This run uses the IHP SG13G2 PDK with a modified .lib file. The gates' delay, capacitance and power values were changed, so the results differ from those of the original IHP SG13G2. The other PDK files (.lef, .gds, wire RC) are unchanged.

## config.mk

```make
export PLATFORM = ihp-sg13g2
export DESIGN_NAME = vend_controller_flat
export DESIGN_NICKNAME = d
export VERILOG_FILES = /design/src/rtl/vend_if.sv /design/src/rtl/vend_controller.sv /design/src/flat_wrapper.sv
export SDC_FILE = /design/constraint.sdc
export NUM_CORES = 1
export LEC_CHECK = 0
export BUFFER_PORTS_ARGS = -buffer_cell sg13g2_buf_2
export CORE_ASPECT_RATIO = 1.5
export CORE_MARGIN = 20
export CORE_UTILIZATION = 35
export DETAILED_ROUTE_END_ITERATION = 6
export LIB_FILES = /design/modified/sg13g2_stdcell_typ_1p20V_25C.lib
export PLACE_DENSITY = 0.55
export SLEW_MARGIN = 20
export SYNTH_ARGS = -nofsm -noshare
export SYNTH_HDL_FRONTEND = slang
export SYNTH_SLANG_ARGS = --single-unit
```

## constraint.sdc

```tcl
create_clock -name clk -period 1.9 [get_ports clk]
set_input_delay 0.285 -clock clk [delete_from_list [all_inputs] [get_ports clk]]
set_output_delay 0.285 -clock clk [all_outputs]
set_load 0.01 [all_outputs]
```

## src/rtl/vend_if.sv

```systemverilog
// vend_if: bundles the coin-sensor, request, hopper and actuator signals of the vending controller.
//   Inputs to the controller: penny, nickle, dime, quarter, buy, cancel, hopper_ready.
//   Outputs from the controller: credit[CREDIT_W], busy, dispense, chg_quarter, chg_dime,
//   chg_nickle, chg_penny, reject, short_funds, plus sales_count[16] and
//   change_cents_total[16] when SALES_COUNT_EN is defined.
//   master = stimulus/sensor side, slave = controller side.
interface vend_if #(parameter int CREDIT_W = 8);
   logic                penny, nickle, dime, quarter, buy, cancel, hopper_ready;
   logic [CREDIT_W-1:0] credit;
   logic                busy, dispense, chg_quarter, chg_dime, chg_nickle, chg_penny;
   logic                reject, short_funds;
`ifdef SALES_COUNT_EN
   logic [15:0]         sales_count, change_cents_total;
   modport master (
      output penny, nickle, dime, quarter, buy, cancel, hopper_ready,
      input  credit, busy, dispense, chg_quarter, chg_dime, chg_nickle, chg_penny,
      input  reject, short_funds, sales_count, change_cents_total
   );
   modport slave (
      input  penny, nickle, dime, quarter, buy, cancel, hopper_ready,
      output credit, busy, dispense, chg_quarter, chg_dime, chg_nickle, chg_penny,
      output reject, short_funds, sales_count, change_cents_total
   );
`else
   modport master (
      output penny, nickle, dime, quarter, buy, cancel, hopper_ready,
      input  credit, busy, dispense, chg_quarter, chg_dime, chg_nickle, chg_penny,
      input  reject, short_funds
   );
   modport slave (
      input  penny, nickle, dime, quarter, buy, cancel, hopper_ready,
      output credit, busy, dispense, chg_quarter, chg_dime, chg_nickle, chg_penny,
      output reject, short_funds
   );
`endif
endinterface

```

## src/rtl/vend_controller.sv

```systemverilog
// vend_controller: accumulates coin credit, vends one item at PRICE, returns change greedily.
//   clk, reset (synchronous, active-high) are plain ports; everything else is on bus (vend_if.slave):
//   coin pulses penny/nickle/dime/quarter, buy, cancel, hopper_ready in;
//   credit, busy, dispense, chg_*, reject, short_funds out, all registered.
//   Optional macro SALES_COUNT_EN adds sales_count and change_cents_total (16-bit, wrapping).
module vend_controller #(
   parameter int PRICE      = 65,
   parameter int MAX_CREDIT = 200,
   parameter int CREDIT_W   = 8
) (
   input logic   clk,
   input logic   reset,
   vend_if.slave bus
);
   typedef enum logic [1:0] {IDLE, CREDIT, VEND, CHANGE} state_t;
   localparam logic [CREDIT_W-1:0] PRICE_C = CREDIT_W'(PRICE);
   localparam logic [CREDIT_W:0]   MAX_C   = (CREDIT_W+1)'(MAX_CREDIT);
   state_t              state, state_n;
   logic [CREDIT_W-1:0] credit, credit_n, credited, chg_val;
   logic [CREDIT_W:0]   coin_val, sum;
   logic [3:0]          coins, chg_n, chg;
   logic                coin_any, coin_fit, dispense_n, reject_n, short_n;
   logic                busy, dispense, reject, short_funds;
`ifdef SALES_COUNT_EN
   logic [15:0]         sales_count, change_total;
`endif
   assign coins    = {bus.quarter, bus.dime, bus.nickle, bus.penny};
   assign coin_any = |coins;
   assign coin_val = bus.quarter ? (CREDIT_W+1)'(25) :
                     bus.dime    ? (CREDIT_W+1)'(10) :
                     bus.nickle  ? (CREDIT_W+1)'(5)  :
                     bus.penny   ? (CREDIT_W+1)'(1)  : '0;
   assign sum      = {1'b0, credit} + coin_val;
   // only a single-denomination pulse that keeps us under the ceiling is creditable
   assign coin_fit = $onehot(coins) && sum <= MAX_C;
   always_comb begin
      state_n    = state;
      credit_n   = credit;
      credited   = credit;
      chg_val    = '0;
      chg_n      = '0;
      dispense_n = 1'b0;
      reject_n   = 1'b0;
      short_n    = 1'b0;
      case (state)
         IDLE, CREDIT: begin
            reject_n = coin_any && !coin_fit;
            credited = coin_fit ? sum[CREDIT_W-1:0] : credit;
            credit_n = credited;
            if (bus.cancel) begin
               state_n = credited != '0 ? CHANGE : IDLE;
            end else if (bus.buy && credit >= PRICE_C) begin
               // the price test uses registered credit; a same-cycle coin still joins the change
               credit_n   = credited - PRICE_C;
               dispense_n = 1'b1;
               state_n    = VEND;
            end else begin
               short_n = bus.buy;
               state_n = credited != '0 ? CREDIT : IDLE;
            end
         end
         VEND: begin
            reject_n = coin_any;
            state_n  = credit != '0 ? CHANGE : IDLE;
         end
         CHANGE: begin
            reject_n = coin_any;
            if (credit == '0) begin
               state_n = IDLE;
            end else if (bus.hopper_ready) begin
               chg_val  = credit >= CREDIT_W'(25) ? CREDIT_W'(25) :
                          credit >= CREDIT_W'(10) ? CREDIT_W'(10) :
                          credit >= CREDIT_W'(5)  ? CREDIT_W'(5)  : CREDIT_W'(1);
               chg_n    = credit >= CREDIT_W'(25) ? 4'b1000 :
                          credit >= CREDIT_W'(10) ? 4'b0100 :
                          credit >= CREDIT_W'(5)  ? 4'b0010 : 4'b0001;
               credit_n = credit - chg_val;
            end
         end
      endcase
   end
   always_ff @(posedge clk) begin
      if (reset) begin
         state       <= IDLE;
         credit      <= '0;
         busy        <= 1'b0;
         dispense    <= 1'b0;
         chg         <= '0;
         reject      <= 1'b0;
         short_funds <= 1'b0;
      end else begin
         state       <= state_n;
         credit      <= credit_n;
         busy        <= state_n == VEND || state_n == CHANGE;
         dispense    <= dispense_n;
         chg         <= chg_n;
         reject      <= reject_n;
         short_funds <= short_n;
      end
   end
`ifdef SALES_COUNT_EN
   always_ff @(posedge clk) begin
      if (reset) begin
         sales_count  <= '0;
         change_total <= '0;
      end else begin
         sales_count  <= sales_count + 16'(dispense_n);
         change_total <= change_total + 16'(chg_val);
      end
   end
   assign bus.sales_count        = sales_count;
   assign bus.change_cents_total = change_total;
`endif
   assign bus.credit      = credit;
   assign bus.busy        = busy;
   assign bus.dispense    = dispense;
   assign bus.chg_quarter = chg[3];
   assign bus.chg_dime    = chg[2];
   assign bus.chg_nickle  = chg[1];
   assign bus.chg_penny   = chg[0];
   assign bus.reject      = reject;
   assign bus.short_funds = short_funds;
endmodule

```

## src/flat_wrapper.sv

```systemverilog
// flat-port wrapper written by rule: the top's interface ports become plain ports
module vend_controller_flat 
#(
   parameter int PRICE      = 65,
   parameter int MAX_CREDIT = 200,
   parameter int CREDIT_W   = 8
)
  (clk, reset, bus_penny, bus_nickle, bus_dime, bus_quarter, bus_buy, bus_cancel, bus_hopper_ready, bus_credit, bus_busy, bus_dispense, bus_chg_quarter, bus_chg_dime, bus_chg_nickle, bus_chg_penny, bus_reject, bus_short_funds);
  vend_if #(.CREDIT_W(CREDIT_W)) bus_i ();
  input logic clk;
  input logic reset;
  input wire logic [$bits(bus_i.penny)-1:0] bus_penny;
  input wire logic [$bits(bus_i.nickle)-1:0] bus_nickle;
  input wire logic [$bits(bus_i.dime)-1:0] bus_dime;
  input wire logic [$bits(bus_i.quarter)-1:0] bus_quarter;
  input wire logic [$bits(bus_i.buy)-1:0] bus_buy;
  input wire logic [$bits(bus_i.cancel)-1:0] bus_cancel;
  input wire logic [$bits(bus_i.hopper_ready)-1:0] bus_hopper_ready;
  output wire logic [$bits(bus_i.credit)-1:0] bus_credit;
  output wire logic [$bits(bus_i.busy)-1:0] bus_busy;
  output wire logic [$bits(bus_i.dispense)-1:0] bus_dispense;
  output wire logic [$bits(bus_i.chg_quarter)-1:0] bus_chg_quarter;
  output wire logic [$bits(bus_i.chg_dime)-1:0] bus_chg_dime;
  output wire logic [$bits(bus_i.chg_nickle)-1:0] bus_chg_nickle;
  output wire logic [$bits(bus_i.chg_penny)-1:0] bus_chg_penny;
  output wire logic [$bits(bus_i.reject)-1:0] bus_reject;
  output wire logic [$bits(bus_i.short_funds)-1:0] bus_short_funds;
  assign bus_i.penny = bus_penny;
  assign bus_i.nickle = bus_nickle;
  assign bus_i.dime = bus_dime;
  assign bus_i.quarter = bus_quarter;
  assign bus_i.buy = bus_buy;
  assign bus_i.cancel = bus_cancel;
  assign bus_i.hopper_ready = bus_hopper_ready;
  assign bus_credit = bus_i.credit;
  assign bus_busy = bus_i.busy;
  assign bus_dispense = bus_i.dispense;
  assign bus_chg_quarter = bus_i.chg_quarter;
  assign bus_chg_dime = bus_i.chg_dime;
  assign bus_chg_nickle = bus_i.chg_nickle;
  assign bus_chg_penny = bus_i.chg_penny;
  assign bus_reject = bus_i.reject;
  assign bus_short_funds = bus_i.short_funds;
  vend_controller #(.PRICE(PRICE), .MAX_CREDIT(MAX_CREDIT), .CREDIT_W(CREDIT_W)) u_core (.clk(clk), .reset(reset), .bus(bus_i));
endmodule
```

## ihp-sg13g2_excerpts/config.mk

```make
# Some lines of ihp-sg13g2/config.mk
# A value set with ?= is a default, which the design's own settings replace.
export DONT_USE_CELLS += \
sg13g2_lgcp_1 \
sg13g2_sighold \
sg13g2_slgcp_1 \
sg13g2_dfrbp_2
export CORE_MARGIN ?= 17.5
export PLACE_DENSITY ?= 0.65
export MIN_ROUTING_LAYER    ?= Metal2
export MAX_ROUTING_LAYER    ?= Metal5
```

## ihp-sg13g2_excerpts/tech.lef

```lef
# Some lines of ihp-sg13g2/lef/sg13g2_tech.lef
LAYER Metal2
  TYPE ROUTING ;
  DIRECTION VERTICAL ;
  PITCH 0.48 ;
  WIDTH 0.20 ;
END Metal2
LAYER Metal3
  TYPE ROUTING ;
  DIRECTION HORIZONTAL ;
  PITCH 0.42 ;
  WIDTH 0.20 ;
END Metal3
LAYER Metal4
  TYPE ROUTING ;
  DIRECTION VERTICAL ;
  PITCH 0.48 ;
  WIDTH 0.20 ;
END Metal4
LAYER Metal5
  TYPE ROUTING ;
  DIRECTION HORIZONTAL ;
  PITCH 0.42 ;
  WIDTH 0.20 ;
END Metal5
# Some lines of ihp-sg13g2/lef/sg13g2_stdcell.lef
SITE CoreSite
  CLASS CORE ;
  SIZE 0.48 BY 3.78 ;
END CoreSite
```

## ihp-sg13g2_excerpts/setRC.tcl

```tcl
# Some lines of ihp-sg13g2/setRC.tcl
# kohm/um and pF/um, for estimates until the routed wires are extracted.
set_layer_rc -layer Metal2 -resistance 2.53519E-03 -capacitance 1.69121E-04
set_layer_rc -layer Metal3 -resistance 1.54329E-03 -capacitance 1.82832E-04
set_layer_rc -layer Metal4 -resistance 6.31424E-04 -capacitance 1.66454E-04
set_layer_rc -layer Metal5 -resistance 6.84051E-04 -capacitance 8.57431E-05
set_wire_rc -signal -resistance 2.07259E-03 -capacitance 1.73072E-04
set_wire_rc -clock -resistance 2.48603E-03 -capacitance 1.44812E-04
```

## ihp-sg13g2_excerpts/modified/cells.lib

```liberty
/* modified .lib: these are not the original PDK's values */
/* Excerpt of the modified library that the flow read. It holds, for a selection of cell families,
   the type with the most total area after synthesis of the first run. It also covers part of the
   worst setup path after layout of the first run. Delay tables are given for some arcs of that
   path, cut to the rows and columns near its slews and loads. Of an arc's conditions, only those
   that set its delay on the path are kept. Further tables are examples, with their first few index
   points only. Everything else is left out. */
/* /design/modified/sg13g2_stdcell_typ_1p20V_25C.lib (modified) */
library (sg13g2_stdcell_typ_1p20V_25C) {
  delay_model : table_lookup;
  capacitive_load_unit (1,pf);
  leakage_power_unit : "1pW";
  time_unit : "1ns";
  voltage_unit : "1V";
  input_threshold_pct_fall : 50;
  input_threshold_pct_rise : 50;
  nom_voltage : 1.2;
  output_threshold_pct_fall : 50;
  output_threshold_pct_rise : 50;
  slew_lower_threshold_pct_fall : 20;
  slew_lower_threshold_pct_rise : 20;
  slew_upper_threshold_pct_fall : 80;
  slew_upper_threshold_pct_rise : 80;
  power_lut_template (POWER_7x7ds1) {
    variable_1 : input_transition_time;
    variable_2 : total_output_net_capacitance;
  }
  lu_table_template (TIMING_DELAY_7x7ds1) {
    variable_1 : input_net_transition;
    variable_2 : total_output_net_capacitance;
  }
  power_lut_template (passive_POWER_7x1ds1) {
    variable_1 : input_transition_time;
  }
  cell (sg13g2_a21oi_1) {
    area : 9.072;
    cell_leakage_power : 56.0937;
    pin (Y) {
      direction : "output";
      function : "!((A1*A2)+B1)";
      max_capacitance : 0.3;
      internal_power () {
        related_pin : "B1";
        rise_power (POWER_7x7ds1) {
          index_1 ("0.0186, 0.0966, 0.174");
          index_2 ("0.001, 0.0234");
          values ( \
            "0.00200635, 0.00240666", \
            "0.00195317, 0.00218401", \
            "0.00209094, 0.00211552" \
          );
        }
      }
    }
    pin (A1) {
      direction : "input";
      capacitance : 0.00334545;
      rise_capacitance : 0.00331437;
      fall_capacitance : 0.00337653;
    }
    pin (A2) {
      direction : "input";
      capacitance : 0.00338493;
      rise_capacitance : 0.00343636;
      fall_capacitance : 0.00333351;
    }
    pin (B1) {
      direction : "input";
      capacitance : 0.0031949;
      rise_capacitance : 0.00327317;
      fall_capacitance : 0.00311665;
    }
  }
  cell (sg13g2_a221oi_1) {
    area : 14.5152;
    pin (Y) {
      direction : "output";
      function : "!((A1*A2)+(B1*B2)+C1)";
      max_capacitance : 0.3;
      timing () {
        related_pin : "A1";
        timing_sense : negative_unate;
        timing_type : combinational;
        when : "(A2 * B1 * !B2 * !C1)";
        cell_rise (TIMING_DELAY_7x7ds1) {
          index_1 ("0.0186, 0.0966, 0.174");
          index_2 ("0.001, 0.0234");
          values ( \
            "0.0790246, 0.227439", \
            "0.100001, 0.249972", \
            "0.11456, 0.266957" \
          );
        }
      }
    }
    pin (A1) {
      direction : "input";
      capacitance : 0.00329287;
      rise_capacitance : 0.00326479;
      fall_capacitance : 0.00332095;
    }
    pin (A2) {
      direction : "input";
      capacitance : 0.00333274;
      rise_capacitance : 0.00338634;
      fall_capacitance : 0.00327915;
    }
    pin (B1) {
      direction : "input";
      capacitance : 0.00324623;
      rise_capacitance : 0.00323699;
      fall_capacitance : 0.00325546;
    }
    pin (B2) {
      direction : "input";
      capacitance : 0.00335285;
      rise_capacitance : 0.00342463;
      fall_capacitance : 0.00328109;
    }
    pin (C1) {
      direction : "input";
      capacitance : 0.00317005;
      rise_capacitance : 0.00325604;
      fall_capacitance : 0.00308406;
    }
  }
  cell (sg13g2_and2_1) {
    area : 9.072;
    cell_leakage_power : 67.4289;
    pin (X) {
      direction : "output";
      function : "(A*B)";
      max_capacitance : 0.3;
      timing () {
        related_pin : "A";
        timing_sense : positive_unate;
        timing_type : combinational;
        cell_rise (TIMING_DELAY_7x7ds1) {
          index_1 ("0.0186, 0.0966, 0.174");
          index_2 ("0.001, 0.0234, 0.039");
          values ( \
            "0.0656345, 0.133731, 0.176997", \
            "0.0975023, 0.166563, 0.209753", \
            "0.118415, 0.188293, 0.231708" \
          );
        }
      }
    }
    pin (A) {
      direction : "input";
      capacitance : 0.00239001;
      rise_capacitance : 0.00239171;
      fall_capacitance : 0.0023883;
    }
    pin (B) {
      direction : "input";
      capacitance : 0.00238395;
      rise_capacitance : 0.00243413;
      fall_capacitance : 0.00233378;
    }
  }
  cell (sg13g2_buf_1) {
    area : 7.2576;
    cell_leakage_power : 51.849;
    pin (X) {
      direction : "output";
      function : "A";
      max_capacitance : 0.3;
      timing () {
        related_pin : "A";
        timing_sense : positive_unate;
        timing_type : combinational;
        cell_rise (TIMING_DELAY_7x7ds1) {
          index_1 ("0.0186, 0.0966");
          index_2 ("0.001, 0.0234, 0.039");
          values ( \
            "0.0417488, 0.0968646, 0.133468", \
            "0.0696984, 0.125352, 0.162015" \
          );
        }
      }
    }
    pin (A) {
      direction : "input";
      capacitance : 0.00282924;
      rise_capacitance : 0.00286591;
      fall_capacitance : 0.00279256;
    }
  }
  cell (sg13g2_dfrbpq_1) {
    area : 48.9888;
    cell_leakage_power : 255.258;
    pin (Q) {
      direction : "output";
      function : "IQ";
      max_capacitance : 0.3;
      timing () {
        related_pin : "CLK";
        timing_sense : non_unate;
        timing_type : rising_edge;
        cell_rise (TIMING_DELAY_7x7ds1) {
          index_1 ("0.0186, 0.0966");
          index_2 ("0.001, 0.0234, 0.039");
          values ( \
            "0.090661, 0.128502, 0.153626", \
            "0.112452, 0.150627, 0.175818" \
          );
        }
      }
    }
    pin (CLK) {
      direction : "input";
      capacitance : 0.00252041;
      rise_capacitance : 0.00270211;
      fall_capacitance : 0.00230842;
      internal_power () {
        rise_power (passive_POWER_7x1ds1) {
          index_1 ("0.0186, 0.0966, 0.174");
          values ( \
            "0.00762229, 0.00735574, 0.00737396" \
          );
        }
      }
    }
    pin (D) {
      direction : "input";
      capacitance : 0.00129185;
      rise_capacitance : 0.00128267;
      fall_capacitance : 0.00130105;
    }
    pin (RESET_B) {
      direction : "input";
      capacitance : 0.00462886;
      rise_capacitance : 0.0046379;
      fall_capacitance : 0.00462133;
    }
    ff (IQ,IQN) {
      clear : "RESET_B'";
      clocked_on : "CLK";
      next_state : "D";
    }
  }
  cell (sg13g2_inv_1) {
    area : 5.4432;
    cell_leakage_power : 28.3514;
    pin (Y) {
      direction : "output";
      function : "!(A)";
      max_capacitance : 0.3;
      timing () {
        related_pin : "A";
        timing_sense : negative_unate;
        timing_type : combinational;
        cell_rise (TIMING_DELAY_7x7ds1) {
          index_1 ("0.0186, 0.0966");
          index_2 ("0.001, 0.0234, 0.039");
          values ( \
            "0.0117219, 0.0483912, 0.0730381", \
            "0.022705, 0.072606, 0.0982349" \
          );
        }
      }
    }
    pin (A) {
      direction : "input";
      capacitance : 0.00272408;
      rise_capacitance : 0.00277324;
      fall_capacitance : 0.00267492;
    }
  }
  cell (sg13g2_mux2_1) {
    area : 18.144;
    cell_leakage_power : 133.023;
    pin (X) {
      direction : "output";
      function : "(!S*A0)+(S*A1)";
      max_capacitance : 0.3;
      timing () {
        related_pin : "S";
        timing_sense : negative_unate;
        timing_type : combinational;
        when : "(A0 * !A1)";
        cell_fall (TIMING_DELAY_7x7ds1) {
          index_1 ("0.0186, 0.0966");
          index_2 ("0.001, 0.0234");
          values ( \
            "0.12336, 0.182169", \
            "0.153073, 0.211817" \
          );
        }
      }
    }
    pin (A0) {
      direction : "input";
      capacitance : 0.0030308;
      rise_capacitance : 0.00307708;
      fall_capacitance : 0.00298451;
    }
    pin (A1) {
      direction : "input";
      capacitance : 0.00314422;
      rise_capacitance : 0.00319032;
      fall_capacitance : 0.00309813;
    }
    pin (S) {
      direction : "input";
      capacitance : 0.00550484;
      rise_capacitance : 0.00555528;
      fall_capacitance : 0.00545439;
    }
  }
  cell (sg13g2_nand3_1) {
    area : 9.072;
    cell_leakage_power : 41.8487;
    pin (Y) {
      direction : "output";
      function : "!(A*B*C)";
      max_capacitance : 0.3;
      timing () {
        related_pin : "C";
        timing_sense : negative_unate;
        timing_type : combinational;
        cell_fall (TIMING_DELAY_7x7ds1) {
          index_1 ("0.174, 0.3294, 0.6408");
          index_2 ("0.001, 0.0234, 0.039");
          values ( \
            "0.081909, 0.20515, 0.28277", \
            "0.101064, 0.242252, 0.324344", \
            "0.126058, 0.303703, 0.395592" \
          );
        }
      }
    }
    pin (A) {
      direction : "input";
      capacitance : 0.00351332;
      rise_capacitance : 0.0035572;
      fall_capacitance : 0.00346944;
    }
    pin (B) {
      direction : "input";
      capacitance : 0.00367158;
      rise_capacitance : 0.00380019;
      fall_capacitance : 0.00354297;
    }
    pin (C) {
      direction : "input";
      capacitance : 0.00363459;
      rise_capacitance : 0.00378231;
      fall_capacitance : 0.00348687;
    }
  }
  cell (sg13g2_nor2_1) {
    area : 7.2576;
    cell_leakage_power : 62.1926;
    pin (Y) {
      direction : "output";
      function : "!(A+B)";
      max_capacitance : 0.3;
    }
    pin (A) {
      direction : "input";
      capacitance : 0.00389207;
      rise_capacitance : 0.00385559;
      fall_capacitance : 0.00392855;
    }
    pin (B) {
      direction : "input";
      capacitance : 0.0037364;
      rise_capacitance : 0.00383075;
      fall_capacitance : 0.00364204;
    }
  }
  cell (sg13g2_nor2b_1) {
    area : 9.072;
    pin (Y) {
      direction : "output";
      function : "!(A+!B_N)";
      max_capacitance : 0.3;
      timing () {
        related_pin : "B_N";
        timing_sense : positive_unate;
        timing_type : combinational;
        cell_rise (TIMING_DELAY_7x7ds1) {
          index_1 ("0.0186, 0.0966");
          index_2 ("0.0234, 0.039, 0.0648");
          values ( \
            "0.178815, 0.257835, 0.388399", \
            "0.208547, 0.287809, 0.418505" \
          );
        }
      }
    }
    pin (A) {
      direction : "input";
      capacitance : 0.00374205;
      rise_capacitance : 0.00383665;
      fall_capacitance : 0.00364746;
    }
    pin (B_N) {
      direction : "input";
      capacitance : 0.00290039;
      rise_capacitance : 0.00293905;
      fall_capacitance : 0.00286175;
    }
  }
  cell (sg13g2_o21ai_1) {
    area : 9.072;
    cell_leakage_power : 74.7176;
    pin (Y) {
      direction : "output";
      function : "!((A1+A2)*B1)";
      max_capacitance : 0.3;
      timing () {
        related_pin : "A1";
        timing_sense : negative_unate;
        timing_type : combinational;
        cell_fall (TIMING_DELAY_7x7ds1) {
          index_1 ("0.0966, 0.174");
          index_2 ("0.001, 0.0234");
          values ( \
            "0.0629625, 0.151837", \
            "0.077302, 0.177416" \
          );
        }
      }
      internal_power () {
        related_pin : "B1";
        rise_power (POWER_7x7ds1) {
          index_1 ("0.0186, 0.0966");
          index_2 ("0.001, 0.0234");
          values ( \
            "0.00138091, 0.00179967", \
            "0.00125586, 0.00160722" \
          );
        }
      }
    }
    pin (A1) {
      direction : "input";
      capacitance : 0.00310183;
      rise_capacitance : 0.00318705;
      fall_capacitance : 0.00301661;
    }
    pin (A2) {
      direction : "input";
      capacitance : 0.00307335;
      rise_capacitance : 0.00324534;
      fall_capacitance : 0.00290137;
    }
    pin (B1) {
      direction : "input";
      capacitance : 0.00295286;
      rise_capacitance : 0.00303565;
      fall_capacitance : 0.00287007;
    }
  }
  cell (sg13g2_or3_1) {
    area : 12.7008;
    cell_leakage_power : 62.1807;
    pin (X) {
      direction : "output";
      function : "(A+B+C)";
      max_capacitance : 0.3;
      timing () {
        related_pin : "A";
        timing_sense : positive_unate;
        timing_type : combinational;
        cell_rise (TIMING_DELAY_7x7ds1) {
          index_1 ("0.0186, 0.0966");
          index_2 ("0.001, 0.0234");
          values ( \
            "0.0529362, 0.108402", \
            "0.0864624, 0.142251" \
          );
        }
      }
    }
    pin (A) {
      direction : "input";
      capacitance : 0.00238669;
      rise_capacitance : 0.00239643;
      fall_capacitance : 0.00237697;
    }
    pin (B) {
      direction : "input";
      capacitance : 0.00232542;
      rise_capacitance : 0.00235923;
      fall_capacitance : 0.00229161;
    }
    pin (C) {
      direction : "input";
      capacitance : 0.00221083;
      rise_capacitance : 0.00229944;
      fall_capacitance : 0.00212224;
    }
  }
  cell (sg13g2_tiehi) {
    area : 7.2576;
    cell_leakage_power : 36.001;
    pin (L_HI) {
      direction : "output";
      function : "1";
    }
  }
  cell (sg13g2_xnor2_1) {
    area : 14.5152;
    cell_leakage_power : 161.657;
    pin (Y) {
      direction : "output";
      function : "!(A^B)";
      max_capacitance : 0.3;
      timing () {
        related_pin : "B";
        timing_sense : non_unate;
        timing_type : combinational;
        cell_rise (TIMING_DELAY_7x7ds1) {
          index_1 ("0.0966, 0.174");
          index_2 ("0.0234, 0.039");
          values ( \
            "0.20325, 0.288144", \
            "0.235467, 0.321272" \
          );
        }
      }
    }
    pin (A) {
      direction : "input";
      capacitance : 0.00607153;
      rise_capacitance : 0.00610738;
      fall_capacitance : 0.00603569;
    }
    pin (B) {
      direction : "input";
      capacitance : 0.00549537;
      rise_capacitance : 0.00551838;
      fall_capacitance : 0.00547237;
    }
  }
}
```

(results with the modified .lib)
## Cells and area after synthesis of the first run, for the excerpt's cell types

Instances and area:

| library cell | number | area (um^2) |
|---|---|---|
| dfrbpq_1 | 17 | 832.8 |
| o21ai_1 | 43 | 390.1 |
| a21oi_1 | 34 | 308.4 |
| nor2_1 | 36 | 261.3 |
| nand3_1 | 23 | 208.7 |
| a221oi_1 | 12 | 174.2 |
| buf_1 | 18 | 130.6 |
| xnor2_1 | 8 | 116.1 |
| nor2b_1 | 9 | 81.6 |
| and2_1 | 8 | 72.6 |
| or3_1 | 5 | 63.5 |
| inv_1 | 11 | 59.9 |
| mux2_1 | 3 | 54.4 |
| tiehi | 1 | 7.3 |
| other types (19) | 93 | 934.1 |
| all cells | 321 | 3695.6 |

## Cell delays on the worst setup path of the routed design of the first run

With extracted wires. A load is pins plus wire; the timer also models wire resistance, so a delay can differ from the table's value at that load.

- Path kind: flip-flop to flip-flop
- Launch clock arrival: 0.1562 ns

Arc by arc:

| library cell | timing arc | edges | input wire delay (ns) | input slew (ns) | fanout | output load (pF) | cell delay (ns) |
|---|---|---|---|---|---|---|---|
| dfrbpq_1 | CLK -> Q | rise -> rise | 0.0000 | 0.0326 | 7 | 0.0359 | 0.1524 |
| nor2b_1 | B_N -> Y | rise -> rise | 0.0002 | 0.0875 | 3 | 0.0247 | 0.2114 |
| nand3_1 | C -> Y | rise -> fall | 0.0002 | 0.1902 | 1 | 0.0042 | 0.1015 |
| a221oi_1 | B1 -> Y | fall -> rise | 0.0000 | 0.0581 | 2 | 0.0093 | 0.1361 |
| o21ai_1 | A1 -> Y | rise -> fall | 0.0001 | 0.1324 | 2 | 0.0104 | 0.1092 |
| a21o_1 | A2 -> X | fall -> fall | 0.0001 | 0.0751 | 6 | 0.0282 | 0.1472 |
| a221oi_1 | A1 -> Y | fall -> rise | 0.0001 | 0.0730 | 1 | 0.0106 | 0.1573 |
| xnor2_1 | B -> Y | rise -> rise | 0.0002 | 0.1428 | 7 | 0.0356 | 0.2892 |
| nand4_1 | B -> Y | rise -> fall | 0.0005 | 0.2976 | 1 | 0.0048 | 0.1425 |
| nand3_1 | B -> Y | fall -> rise | 0.0000 | 0.0998 | 1 | 0.0072 | 0.0655 |
| mux2_1 | S -> X | rise -> fall | 0.0001 | 0.0484 | 1 | 0.0050 | 0.1452 |

- Data arrival time: 1.8154 ns
- Data required time: 1.9947 ns
- Path slack: 0.1792 ns

(results with the modified .lib)
==> summary.md, run 1 <==
| Metric | Value |
|---|---|
| CTS tree | `done` |
| Synth Cell Area | `about 0.0037 mm^2` |
| WL final | `roughly 9700 um` |
| Pin count of the biggest net entering global routing | `9` |
| DR WL Metal4 | `304 um` |
| Row count | `32` |
| Fin cells | `roughly 380` |
| Pre-antenna DRT Iters | `4` |
| Global-route wire length before repair | `between 15000 and 20000 um` |
| Worst setup EP type | `flip-flop` |
| Max Cap Viol | `0` |
| Netlist cell types | `33` |
| Area growth from synthesis to layout | `13.7%` |
| Antenna viol nets, final | `0` |
| Leak | `between 200 and 250 nW` |
| Top-count cell post-synth | `o21ai_1` |
| Crit Path Class | `flip-flop to flip-flop` |
| Die extent in x | `124 um` |
| Worst-path clk slew | `~0.04 ns` |
| Leading register cell type out of synthesis | `dfrbpq_1` |
| Synth area leaders | `dfrbpq_1 23%, o21ai_1 11%, a21oi_1 8.3%, nor2_1 7.1%, nand3_1 5.6%` |
| Final Util | `about two fifths` |
| Metal2 usage | `approximately 18%` |
| Critical-path cell list | `nor2b_1 -> nand3_1 -> a221oi_1 -> o21ai_1 -> a21o_1 -> a221oi_1 -> xnor2_1 -> nand4_1 -> nand3_1 -> mux2_1` |
| CP max-delay cell | `xnor2_1` |
| Post-synthesis average cell area | `11.5 um^2` |
| Layout cell share with drive strength beyond 1 | `a little under a tenth` |
| Worst-skew pair later-pin latency | `between 0.15 and 0.2 ns` |
| Seq/Total Area, Yosys | `a little under a quarter` |
| Yosys Warn Count | `1` |
| Initial Util | `a little over a third` |
| Clk_skew | `roughly 0.0075 ns` |
| Residual DRC | `0` |
| Global route total overflow | `0` |
| Hold Buf Count CTS | `0` |
| Worst vdd ir | `around 4600 uV` |
| Post_cts resized | `0` |
| Slew headroom | `88.1%` |
| Tmin final | `between 1.5 and 2 ns` |
| HPWL after DPL | `just under 8000 um` |
| HP Class | `input port to flip-flop` |
| Iter 0 DRT Violations | `164` |
| Max-fanout violation count | `0` |
| Port bufs | `24` |
| Largest stage delay on the critical path | `just under 0.3 ns` |
| Final Power | `between 1.5 and 2 mW` |
| Period utilisation layout | `slightly above 90%` |
| Max-slew violations | `0` |
| Root Buffer | `buf_4` |
| Via-per-instance ratio | `approximately 6.6` |
| Metal4 usage | `0%` |
| Vias | `approximately 2500` |
| Status | `completed` |
| RSZ-0062 raised after global routing | `false` |
| Fillers | `~710` |
| Placed Cells | `roughly 380` |
| Metal3 Track Usage GR | `8.95%` |
| CTS Buffer Depth | `2` |
| Fin nets | `between 300 and 400` |
| Pre-CTS WS | `0.0486 ns` |
| Post-Synthesis Cells | `321` |
| Total global routing track utilization | `6.38%` |
| Critical Path Source Type | `flip-flop` |
| Inserted Clock Buffers | `5` |
| Slack of the worst reg-to-reg path | `between 0.15 and 0.2 ns` |
| Yosys reg bits | `17` |
| TNS Setup | `0 ns` |
| Final setup viols | `0` |
| Metal2 wire length | `5440 um` |
| Vias in the first global route | `approximately 2400` |
| GP Congestion | `0.500` |
| H-tree levels | `2` |
| Top-area cell type share of the netlist area | `~23%` |
| Io pins | `25` |
| Die Y-Extent | `166 um` |
| Tap cells | `0` |
| Worst EP arrival | `approximately 1.8 ns` |
| Post-CTS setup buffers | `0` |
| Metal3 Wirelength | `between 3000 and 4000 um` |
| Max Freq | `0.581 GHz` |
| Diodes inserted | `0` |
| CTS sink count | `17` |
| Area leader, netlist | `dfrbpq_1` |
| Post-synth top cells | `43 x o21ai_1, 36 x nor2_1, 34 x a21oi_1, 23 x nand2_1, 23 x nand3_1` |
| CP required | `1.99 ns` |
| Setup ws final | `between 0.15 and 0.2 ns` |
| Pwr Density | `452 mW/mm^2` |
| Busiest layer in global routing | `Metal2` |
| Antenna violations before repair | `0` |
| Critical path peak fanout | `7` |
| Worst-margin pin slew | `0.298 ns` |
| Die area | `a little over 0.02 mm^2` |
| Final Hold Fails | `0` |
| Routed len/inst | `25.2 um` |
| Core box area | `0.0101 mm^2` |
==> power by group <==
group,switching (mW),internal (mW)
clock,0.0934,0.0755
combinational,0.857,0.378
sequential,0.0837,0.410
==> worst max-delay path, delay by kind of cell (launching register included) <==
family / cells / cell delay [ns]
simple gates: 4 / 0.52
mux: 1 / 0.15
xor+xnor: 1 / 0.29
compound gates: 4 / 0.56
flops: 1 / 0.15
==> per-stage QoR <==
step / hold slack (ns) / area [um^2]
after floorplan: 0.280 / 3810
after global placement: 0.258 / 4120
after detailed placement: 0.260 / 4120
after CTS: 0.255 / 4200
after global routing: 0.256 / 4200
final: 0.261 / 4200
==> cell type report <==
class	count	area, um^2	share of cell area [%]
sequential	17	833	19.8
tie	17	123	2.93
multi-input combinational	270	2620	62.2
inverter	12	67.1	1.60
timing repair buffer	59	475	11.3
clock buffer	5	72.6	1.73
clock inverter	3	16.3	0.388
==> worst paths after layout <==
check,startpoint,depth (start not counted),endpoint
max reg2reg,u_core.bus.credit[3],10,u_core.bus.credit[6]
min,bus_buy,2,u_core.bus.short_funds
max,u_core.bus.credit[3],10,u_core.bus.credit[6]
min reg2reg,u_core.state[1],2,u_core.bus.credit[2]
==> state kept, by name (all words and copies together), names as in the netlist <==
name and cells:
u_core.bus.dispense 1, u_core.state 2, u_core.chg 4, u_core.bus.credit 8, u_core.bus.reject 1, u_core.bus.short_funds 1
==> logic make-up after synthesis <==
family                    count (synthesis)  synth area share, %
AOI/OAI and AO/OA                       107                 29.4
xor gates and xnor gates                 10                 3.93
buffers and inverters                    33                 6.48
DFF                                      17                 22.5
muxes                                     3                 1.47
other                                     1                0.196
and+or+nand+nor                         150                 35.9
==> placed cells by master (no fill, tap or decap), drive strengths merged, types with 8 or more instances in the layout <==
cell    synthesis  final
o21ai          43     43
tiehi           1     17
a22oi           8      8
a21o            9      9
dfrbpq         17     17
nor3           19     19
and2            8      8
nand3          23     23
a221oi         12     12
buf            21     64
nor2b           9      9
nor2           37     37
inv            12     15
nand2          23     23
xnor2           8      8
a21oi          35     35
==> per-layer routing <==
metal / share of wire [%] / up-vias
Metal5: 0.10 / -
Metal4: 3.1 / 2
Metal3: 40 / 62
Metal2: 56 / 1179
Metal1: - / 1277
No activity file was read; power rests on OpenSTA's default activity.
==> run 2: changes to the inputs <==
- ABC_AREA: default -> 1
- PLACE_DENSITY: 0.55 -> 0.56
(results with the modified .lib)
==> summary.md, run 2 <==
| Metric | Value |
|---|---|
| Port bufs | `24 (unchanged)` |
| Seq/Total Area, Yosys | `30.2% (+7.7 points)` |
| Status | `completed` |
| Global-route wire length before repair | `9780 um (-35%)` |
| Cell area after layout | `0.00323 mm^2 (-23%)` |
| Post-synthesis average cell area | `11.1 um^2 (-3.9%)` |
| TNS Setup | `0 ns (unchanged)` |
| Iter 0 DRT Violations | `84 (-49%)` |
| Clk_skew | `0.00888 ns (+0.00133 ns)` |
| Final Hold Fails | `0 (unchanged)` |
| Total global routing track utilization | `5.45% (-0.93 points)` |
| Max-fanout violation count | `0 (unchanged)` |
| Global route total overflow | `0 (unchanged)` |
| Yosys reg bits | `17 (unchanged)` |
| CTS sink count | `17 (unchanged)` |
| Crit path to | `u_core.bus.credit[5]` |
| Row count | `28 (-13%)` |
| Core box area | `0.00762 mm^2 (-25%)` |
| Seq. cell area | `833 um^2 (unchanged)` |
| Post-Synthesis Cells | `249 (-22%)` |
| Leak | `167 nW (-26%)` |
| Placed Cells | `295 (-21%)` |
| Die extent in x | `112 um (-9.3%)` |
| Critical Path Source Type | `input port` |
| CTS tree | `done` |
| Critical path peak fanout | `7 (unchanged)` |
| Reg2reg path depth | `18 (+8)` |
| Tap cells | `0 (unchanged)` |
| CP max-delay cell | `nand3_1` |
| GP Congestion | `0.476 (-4.8%)` |
| Root Buffer | `buf_4` |
| Post-synth top cells | `51 x nand2_1, 42 x inv_1, 27 x nor2_1, 24 x a21oi_1, 22 x nand3_1` |
| CP startpoint | `bus_quarter` |
| Netlist cell types | `25 (-24%)` |
| Layout cell share with drive strength beyond 1 | `16.1% (+6.9 points)` |
| Antenna violations before repair | `0 (unchanged)` |
| Fin nets | `313 (-20%)` |
| Vias | `1663 (-34%)` |
| Initial Util | `36.1% (-0.44 points)` |
| Worst EP arrival | `1.79 ns (-0.03 ns)` |
| Critical R2R Capture | `u_core.bus.credit[7]` |
| Critical-path cell list | `buf_2 -> nor2_2 -> nand3_1 -> nand2_1 -> inv_1 -> nand3_1 -> nand3_1 -> nand2_2 -> a21oi_2 -> nor2_1 -> nor2_2 -> nand2_2 -> nand2_2 -> nand2_1 -> nand2_1 -> a21oi_2 -> inv_1 -> nor2b_2 -> nand3_1 -> nand2_1 -> nand2_2 -> a21oi_2` |
| CP required | `2.00 ns (about the same)` |
| Die Y-Extent | `149 um (-10%)` |
| Slew headroom | `91.7% (+3.6 points)` |
| Max-slew violations | `0 (unchanged)` |
| Highest-count cells in the layout ignoring fill and taps | `51 x nand2_1, 45 x inv_1, 27 x nor2_1` |
| HP Class | `input port to flip-flop` |
| HPWL after DPL | `5120 um (-35%)` |
| Period utilisation layout | `89.1% (-1.4 points)` |
| Worst-margin pin slew | `0.207 ns (-0.0906 ns)` |
| RSZ-0062 raised after global routing | `false` |
| Final setup viols | `0 (unchanged)` |
| Hold slack final | `0.246 ns (-0.0157 ns)` |
| Post-placement cell area | `0.00313 mm^2 (-24%)` |
| CP delay by family, top | `simple AND/OR/NAND/NOR gates` |
| Yosys Warn Count | `1 (unchanged)` |
| Max Cap Viol | `0 (unchanged)` |
| Final Util | `42.4% (+0.82 points)` |
| Inserted Clock Buffers | `5 (unchanged)` |
| Fillers | `537 (-24%)` |
| Io pins | `25 (unchanged)` |
| RR Startpoint | `u_core.bus.credit[2]` |
| Via-per-instance ratio | `5.45 (-17%)` |
| Synth area leaders | `dfrbpq_1 30%, nand2_1 13%, inv_1 8.3%, a21oi_1 7.9%, nand3_1 7.2%` |
| Top flop regs | `u_core.bus.credit (8), u_core.chg (4), u_core.state (2)` |
| Routed len/inst | `20.3 um (-19%)` |
| Area of the multi-input gates | `0.00167 mm^2 (-36%)` |
| Top-area cell type share of the netlist area | `30.2% (+7.7 points)` |
| Diodes inserted | `0 (unchanged)` |
| Pwr Density | `558 mW/mm^2 (+24%)` |
| Max Freq | `0.591 GHz (+1.6%)` |
| Leading register cell type out of synthesis | `dfrbpq_1` |
| Vias in the first global route | `1572 (-35%)` |
| Register name with the most flops | `u_core.bus.credit` |
| Worst setup EP type | `flip-flop` |
| Pre-antenna DRT Iters | `4 (unchanged)` |
| Area growth from synthesis to layout | `17.4%` |
| H-tree levels | `2 (unchanged)` |
| CTS Buffer Depth | `2 (unchanged)` |
| Worst path buffer plus inverter count | `3 (+3)` |
| Pre-CTS WS | `0.0355 ns (-0.0131 ns)` |
| Worst-skew pair later-pin latency | `0.16 ns (about the same)` |
| Slack of the worst reg-to-reg path | `0.28 ns (+0.10 ns)` |
| Worst vdd ir | `5360 uV (+16%)` |
| Final Power | `1.80 mW (-5.0%)` |
| Area leader, netlist | `dfrbpq_1` |
| Pin count of the biggest net entering global routing | `9 (unchanged)` |
| Largest stage delay on the critical path | `0.13 ns (-0.16 ns)` |
| Residual DRC | `0 (unchanged)` |
| Most common cell after layout, fill and taps aside | `nand2_1` |
| Max FFs per register | `8 (unchanged)` |
| Hold Startpoint | `reset` |
| Fin cells | `305 (-20%)` |
| Critical path depth | `22 (+12)` |
| Synth Cell Area | `0.00275 mm^2 (-25%)` |
| Die area | `0.0167 mm^2 (-19%)` |
| Crit Path Class | `input port to flip-flop` |
| Worst-path clk slew | `0.04 ns (about the same)` |
| Antenna viol nets, final | `0 (unchanged)` |
| WL final | `6200 um (-36%)` |
| Top-count cell post-synth | `nand2_1` |
| Setup ws final | `0.207 ns (+0.0273 ns)` |
| Tmin final | `1.69 ns (-0.0273 ns)` |
run 2: cells by family (layout without fill, tap and decap cells):
family | Yosys count | count (layout) | share of synthesized area, %
buf+inv | 44 | 84 | 8.89
flops | 17 | 17 | 30.2
xor+xnor | 3 | 3 | 1.58
compound gates | 53 | 53 | 19.6
simple gates | 131 | 131 | 39.5
other cells | 1 | 17 | 0.264
run 2: area by class of cell:
| class | count | area share [%] |
|---|---|---|
| clock buffers | 5 | 2.24 |
| clock inverters | 3 | 0.505 |
| inverters | 43 | 7.30 |
| multi-input cells | 187 | 51.6 |
| flip-flops and latches | 17 | 25.8 |
| tie cells | 17 | 3.82 |
| repair buffers | 33 | 8.75 |
run 2: timing repair:
item / 4_1_cts / 5_1_grt
setup buffers: 0 / 2
hold buffers: 0 / 0
gates resized for setup: 0 / 0
endpoints found under the setup margin: 0 / 1
run 2: worst min path at each step:
| stage | endpoint | slack, ns | cells past startpoint |
|---|---|---|---|
| finish | u_core.bus.credit[1] | 0.25 | 2 |
| global route | u_core.bus.credit[0] | 0.24 | 2 |
| CTS | u_core.bus.credit[1] | 0.24 | 2 |
| detailed placement | u_core.state[1] | 0.25 | 2 |
| global placement | u_core.state[1] | 0.24 | 2 |
| floorplan | u_core.chg[2] | 0.22 | 2 |
run 2: power breakdown:
group	switching [mW]	internal [mW]	total [mW]
combinational	0.755	0.368	1.12
sequential	0.0878	0.421	0.509
clock	0.0957	0.0756	0.171
total	0.939	0.865	1.80
run 2: worst register-to-register path, stage delays in order (launching register included):
cell      delay (ns)
dfrbpq_1        0.14
inv_1           0.04
nand2_1         0.08
nor2_1          0.11
o21ai_1         0.14
nor2_1          0.16
nor2_1          0.09
nor2_1          0.11
nor2_1          0.07
inv_1           0.03
a21o_1          0.08
nand2_1         0.06
nand2_1         0.04
o21ai_1         0.07
nor2_1          0.09
nand2_1         0.07
a21o_1          0.09
a21oi_1         0.05
a21oi_1         0.05
run 2: per-layer routing:
layer,wire (um),global-route usage [%],vias to the layer above
Metal4,270,0,0
Metal3,2240,6.86,48
Metal1,-,-,902
Metal2,3690,16.2,713
Metal5,0,0,-
==> run 3: changes to the inputs <==
- RECOVER_POWER: default -> 50
- clock period: 1.9 -> 1.7 ns (I/O delays scaled with it)
(results with the modified .lib)
==> summary.md, run 3 (synthesized netlist as in run 2, its figures left out) <==
| Metric | Value |
|---|---|
| RSZ-0062 raised after global routing | `true` |
| CP max-delay cell | `nor2b_2` |
| Row count | `28 (unchanged)` |
| Hold Buf Count CTS | `0 (unchanged)` |
| Max-fanout violation count | `0 (unchanged)` |
| Cell area after layout | `0.00356 mm^2 (+10%)` |
| Tap cells | `0 (unchanged)` |
| Worst vdd ir | `5740 uV (+7.1%)` |
| Metal2 wire length | `3680 um (-0.19%)` |
| Int Power | `1.03 mW (+20%)` |
| Critical-path cell list | `buf_16 -> nor2_2 -> a21o_1 -> nand2_2 -> inv_2 -> nand3_1 -> nand3_1 -> nand2_2 -> a21oi_2 -> nor2_2 -> nor2_2 -> nand2_2 -> nand2_2 -> nand2_1 -> buf_1 -> nand2_1 -> nor2b_2 -> nand3_1 -> nand2_1 -> nand2_2 -> a21oi_2` |
| GP Congestion | `0.472 (-0.84%)` |
| Worst-margin pin slew | `0.206 ns (-0.000591 ns)` |
| WL final | `6320 um (+1.9%)` |
| Clk pwr share | `9.0% (-0.5 points)` |
| Status | `completed` |
| Global-route wire length before repair | `10100 um (+2.9%)` |
| CTS sink count | `17 (unchanged)` |
| Seq pwr share | `26.4% (-1.8 points)` |
| H-tree levels | `2 (unchanged)` |
| CP delay by family, top | `simple AND/OR/NAND/NOR gates` |
| Root Buffer | `buf_4` |
| Residual DRC | `0 (unchanged)` |
| Critical Path Source Type | `input port` |
| Setup ws final | `0.0944 ns (-0.112 ns)` |
| Iter 0 DRT Violations | `68 (-19%)` |
| Switching pwr | `1.10 mW (+17%)` |
| Vias in the first global route | `1696 (+7.9%)` |
| Final Hold Fails | `0 (unchanged)` |
| Worst-path clk slew | `0.03 ns (about the same)` |
| Core box area | `0.00762 mm^2 (unchanged)` |
| Fin nets | `345 (+10%)` |
| Register name with the most flops | `u_core.bus.credit` |
| Pwr Density | `600 mW/mm^2 (+7.6%)` |
| HPWL after DPL | `5300 um (+3.4%)` |
| Tmin final | `about 1.6 ns` |
| Clk_skew | `0.0103 ns (+0.00140 ns)` |
| Pin count of the biggest net entering global routing | `9 (unchanged)` |
| Die area | `0.0167 mm^2 (unchanged)` |
| Period utilisation layout | `94.4%` |
| Routed len/inst | `18.7 um (-7.8%)` |
| Area growth from synthesis to layout | `29.1%` |
| Io pins | `25 (unchanged)` |
| DR WL Metal4 | `373 um (+38%)` |
| CP required | `1.79 ns (-0.21 ns)` |
| Antenna violations before repair | `0 (unchanged)` |
| Final Util | `46.7% (+4.2 points)` |
| Max Cap Viol | `0 (unchanged)` |
| Via-per-instance ratio | `5.31 (-2.6%)` |
| Max FFs per register | `8 (unchanged)` |
| Leak | `157 nW (-6.4%)` |
| Total global routing track utilization | `5.52% (+0.069 points)` |
| Metal3 Wirelength | `2260 um (+0.98%)` |
| HP Class | `input port to flip-flop` |
| Worst EP arrival | `1.69 ns (-0.10 ns)` |
| Worst-skew pair later-pin latency | `0.17 ns (about the same)` |
| Antenna viol nets, final | `0 (unchanged)` |
| Slew headroom | `91.8% (about the same)` |
| Max-slew violations | `0 (unchanged)` |
| Most used cell, CP | `nand2_2` |
| CTS Buffer Depth | `2 (unchanged)` |
| Top flop regs | `u_core.bus.credit (8), u_core.chg (4), u_core.state (2)` |
| Pre-antenna DRT Iters | `4 (unchanged)` |
| Global route total overflow | `0 (unchanged)` |
| Crit Path Class | `input port to flip-flop` |
| Largest stage delay on the critical path | `0.13 ns (about the same)` |
| Inserted Clock Buffers | `5 (unchanged)` |
| Vias | `1789 (+7.6%)` |
| Sw frac | `51.6% (-0.48 points)` |
| Highest-count cells in the layout ignoring fill and taps | `51 x buf_1, 43 x nand2_1, 41 x inv_1` |
| Diodes inserted | `0 (unchanged)` |
| Final setup viols | `0 (unchanged)` |
| Layout cell share with drive strength beyond 1 | `16.3% (+0.25 points)` |
| Critical path peak fanout | `7 (unchanged)` |
| Worst setup EP type | `flip-flop` |
| Most common cell after layout, fill and taps aside | `buf_1` |
| Die Y-Extent | `149 um (unchanged)` |
| Final Power | `2.13 mW (+18%)` |
| Pre-CTS WS | `-0.0475 ns (-0.0830 ns)` |
| Comb pwr share | `64.6% (+2.3 points)` |
| Die extent in x | `112 um (unchanged)` |
| Post-placement cell area | `0.00337 mm^2 (+7.7%)` |
| Initial Util | `36.1% (unchanged)` |
| Slack of the worst reg-to-reg path | `0.15 ns (-0.13 ns)` |
| CTS tree | `done` |
| Worst path buffer plus inverter count | `3 (unchanged)` |
| Max Freq | `0.623 GHz` |
| Port bufs | `24 (unchanged)` |
## run 3: final cells by class
class                   count  area, um^2
multi-input cells         187        1710
flip-flops and latches     17         833
clock inverters             3        16.3
clock buffers               5        72.6
tie cells                  17         123
fillers                   516        4060
repair buffers             65         553
inverters                  43         243
## run 3: power by group through the flow
stage	clock network (mW)	registers, mW	logic, mW
floorplan	0	0.569	0.918
global placement	0	0.571	1.34
detailed placement	0	0.569	1.33
CTS	0.201	0.566	1.33
global route	0.219	0.576	1.54
finish	0.193	0.563	1.38
## run 3: worst register-to-register path: cells and delay by family (launching register included)
kind | cells | stage delay, ns
AOI/OAI and AO/OA | 2 | 0.14
buffers and inverters | 1 | 0.06
DFF | 1 | 0.17
and+or+nand+nor | 15 | 1.09
## run 3: per-layer routing
layer / vias to the layer above / track usage [%] / part of all wire (%)
Metal5: - / 0 / 0
Metal4: 0 / 0.0292 / 5.9
Metal3: 44 / 6.99 / 36
Metal2: 775 / 16.3 / 58
Metal1: 970 / - / -
## run 3: what timing repair did
| item | in CTS | in global routing |
|---|---|---|
| endpoints found under the setup margin | 0 | 7 |
| resized for setup | 0 | 21 |
| setup buffers | 0 | 2 |
## run 3: final timing paths
path / to / cells after the start / startpoint
setup / recovery: u_core.bus.credit[5] / 21 / bus_quarter
hold / removal: u_core.bus.credit[1] / 2 / reset
setup reg to reg: u_core.bus.credit[5] / 18 / u_core.bus.credit[3]
hold reg to reg: u_core.state[1] / 2 / u_core.state[1]
## run 3: through the flow
| step | hold slack (ns) | setup TNS (ns) | std cells |
|---|---|---|---|
| after detailed placement | 0.247 | -0.133 | 327 |
| after global routing | 0.207 | -0.0321 | 337 |
| after floorplan | 0.220 | 0 | 265 |
| after CTS | 0.208 | 0 | 335 |
| after global placement | 0.243 | -0.129 | 327 |
| final | 0.208 | 0 | 337 |
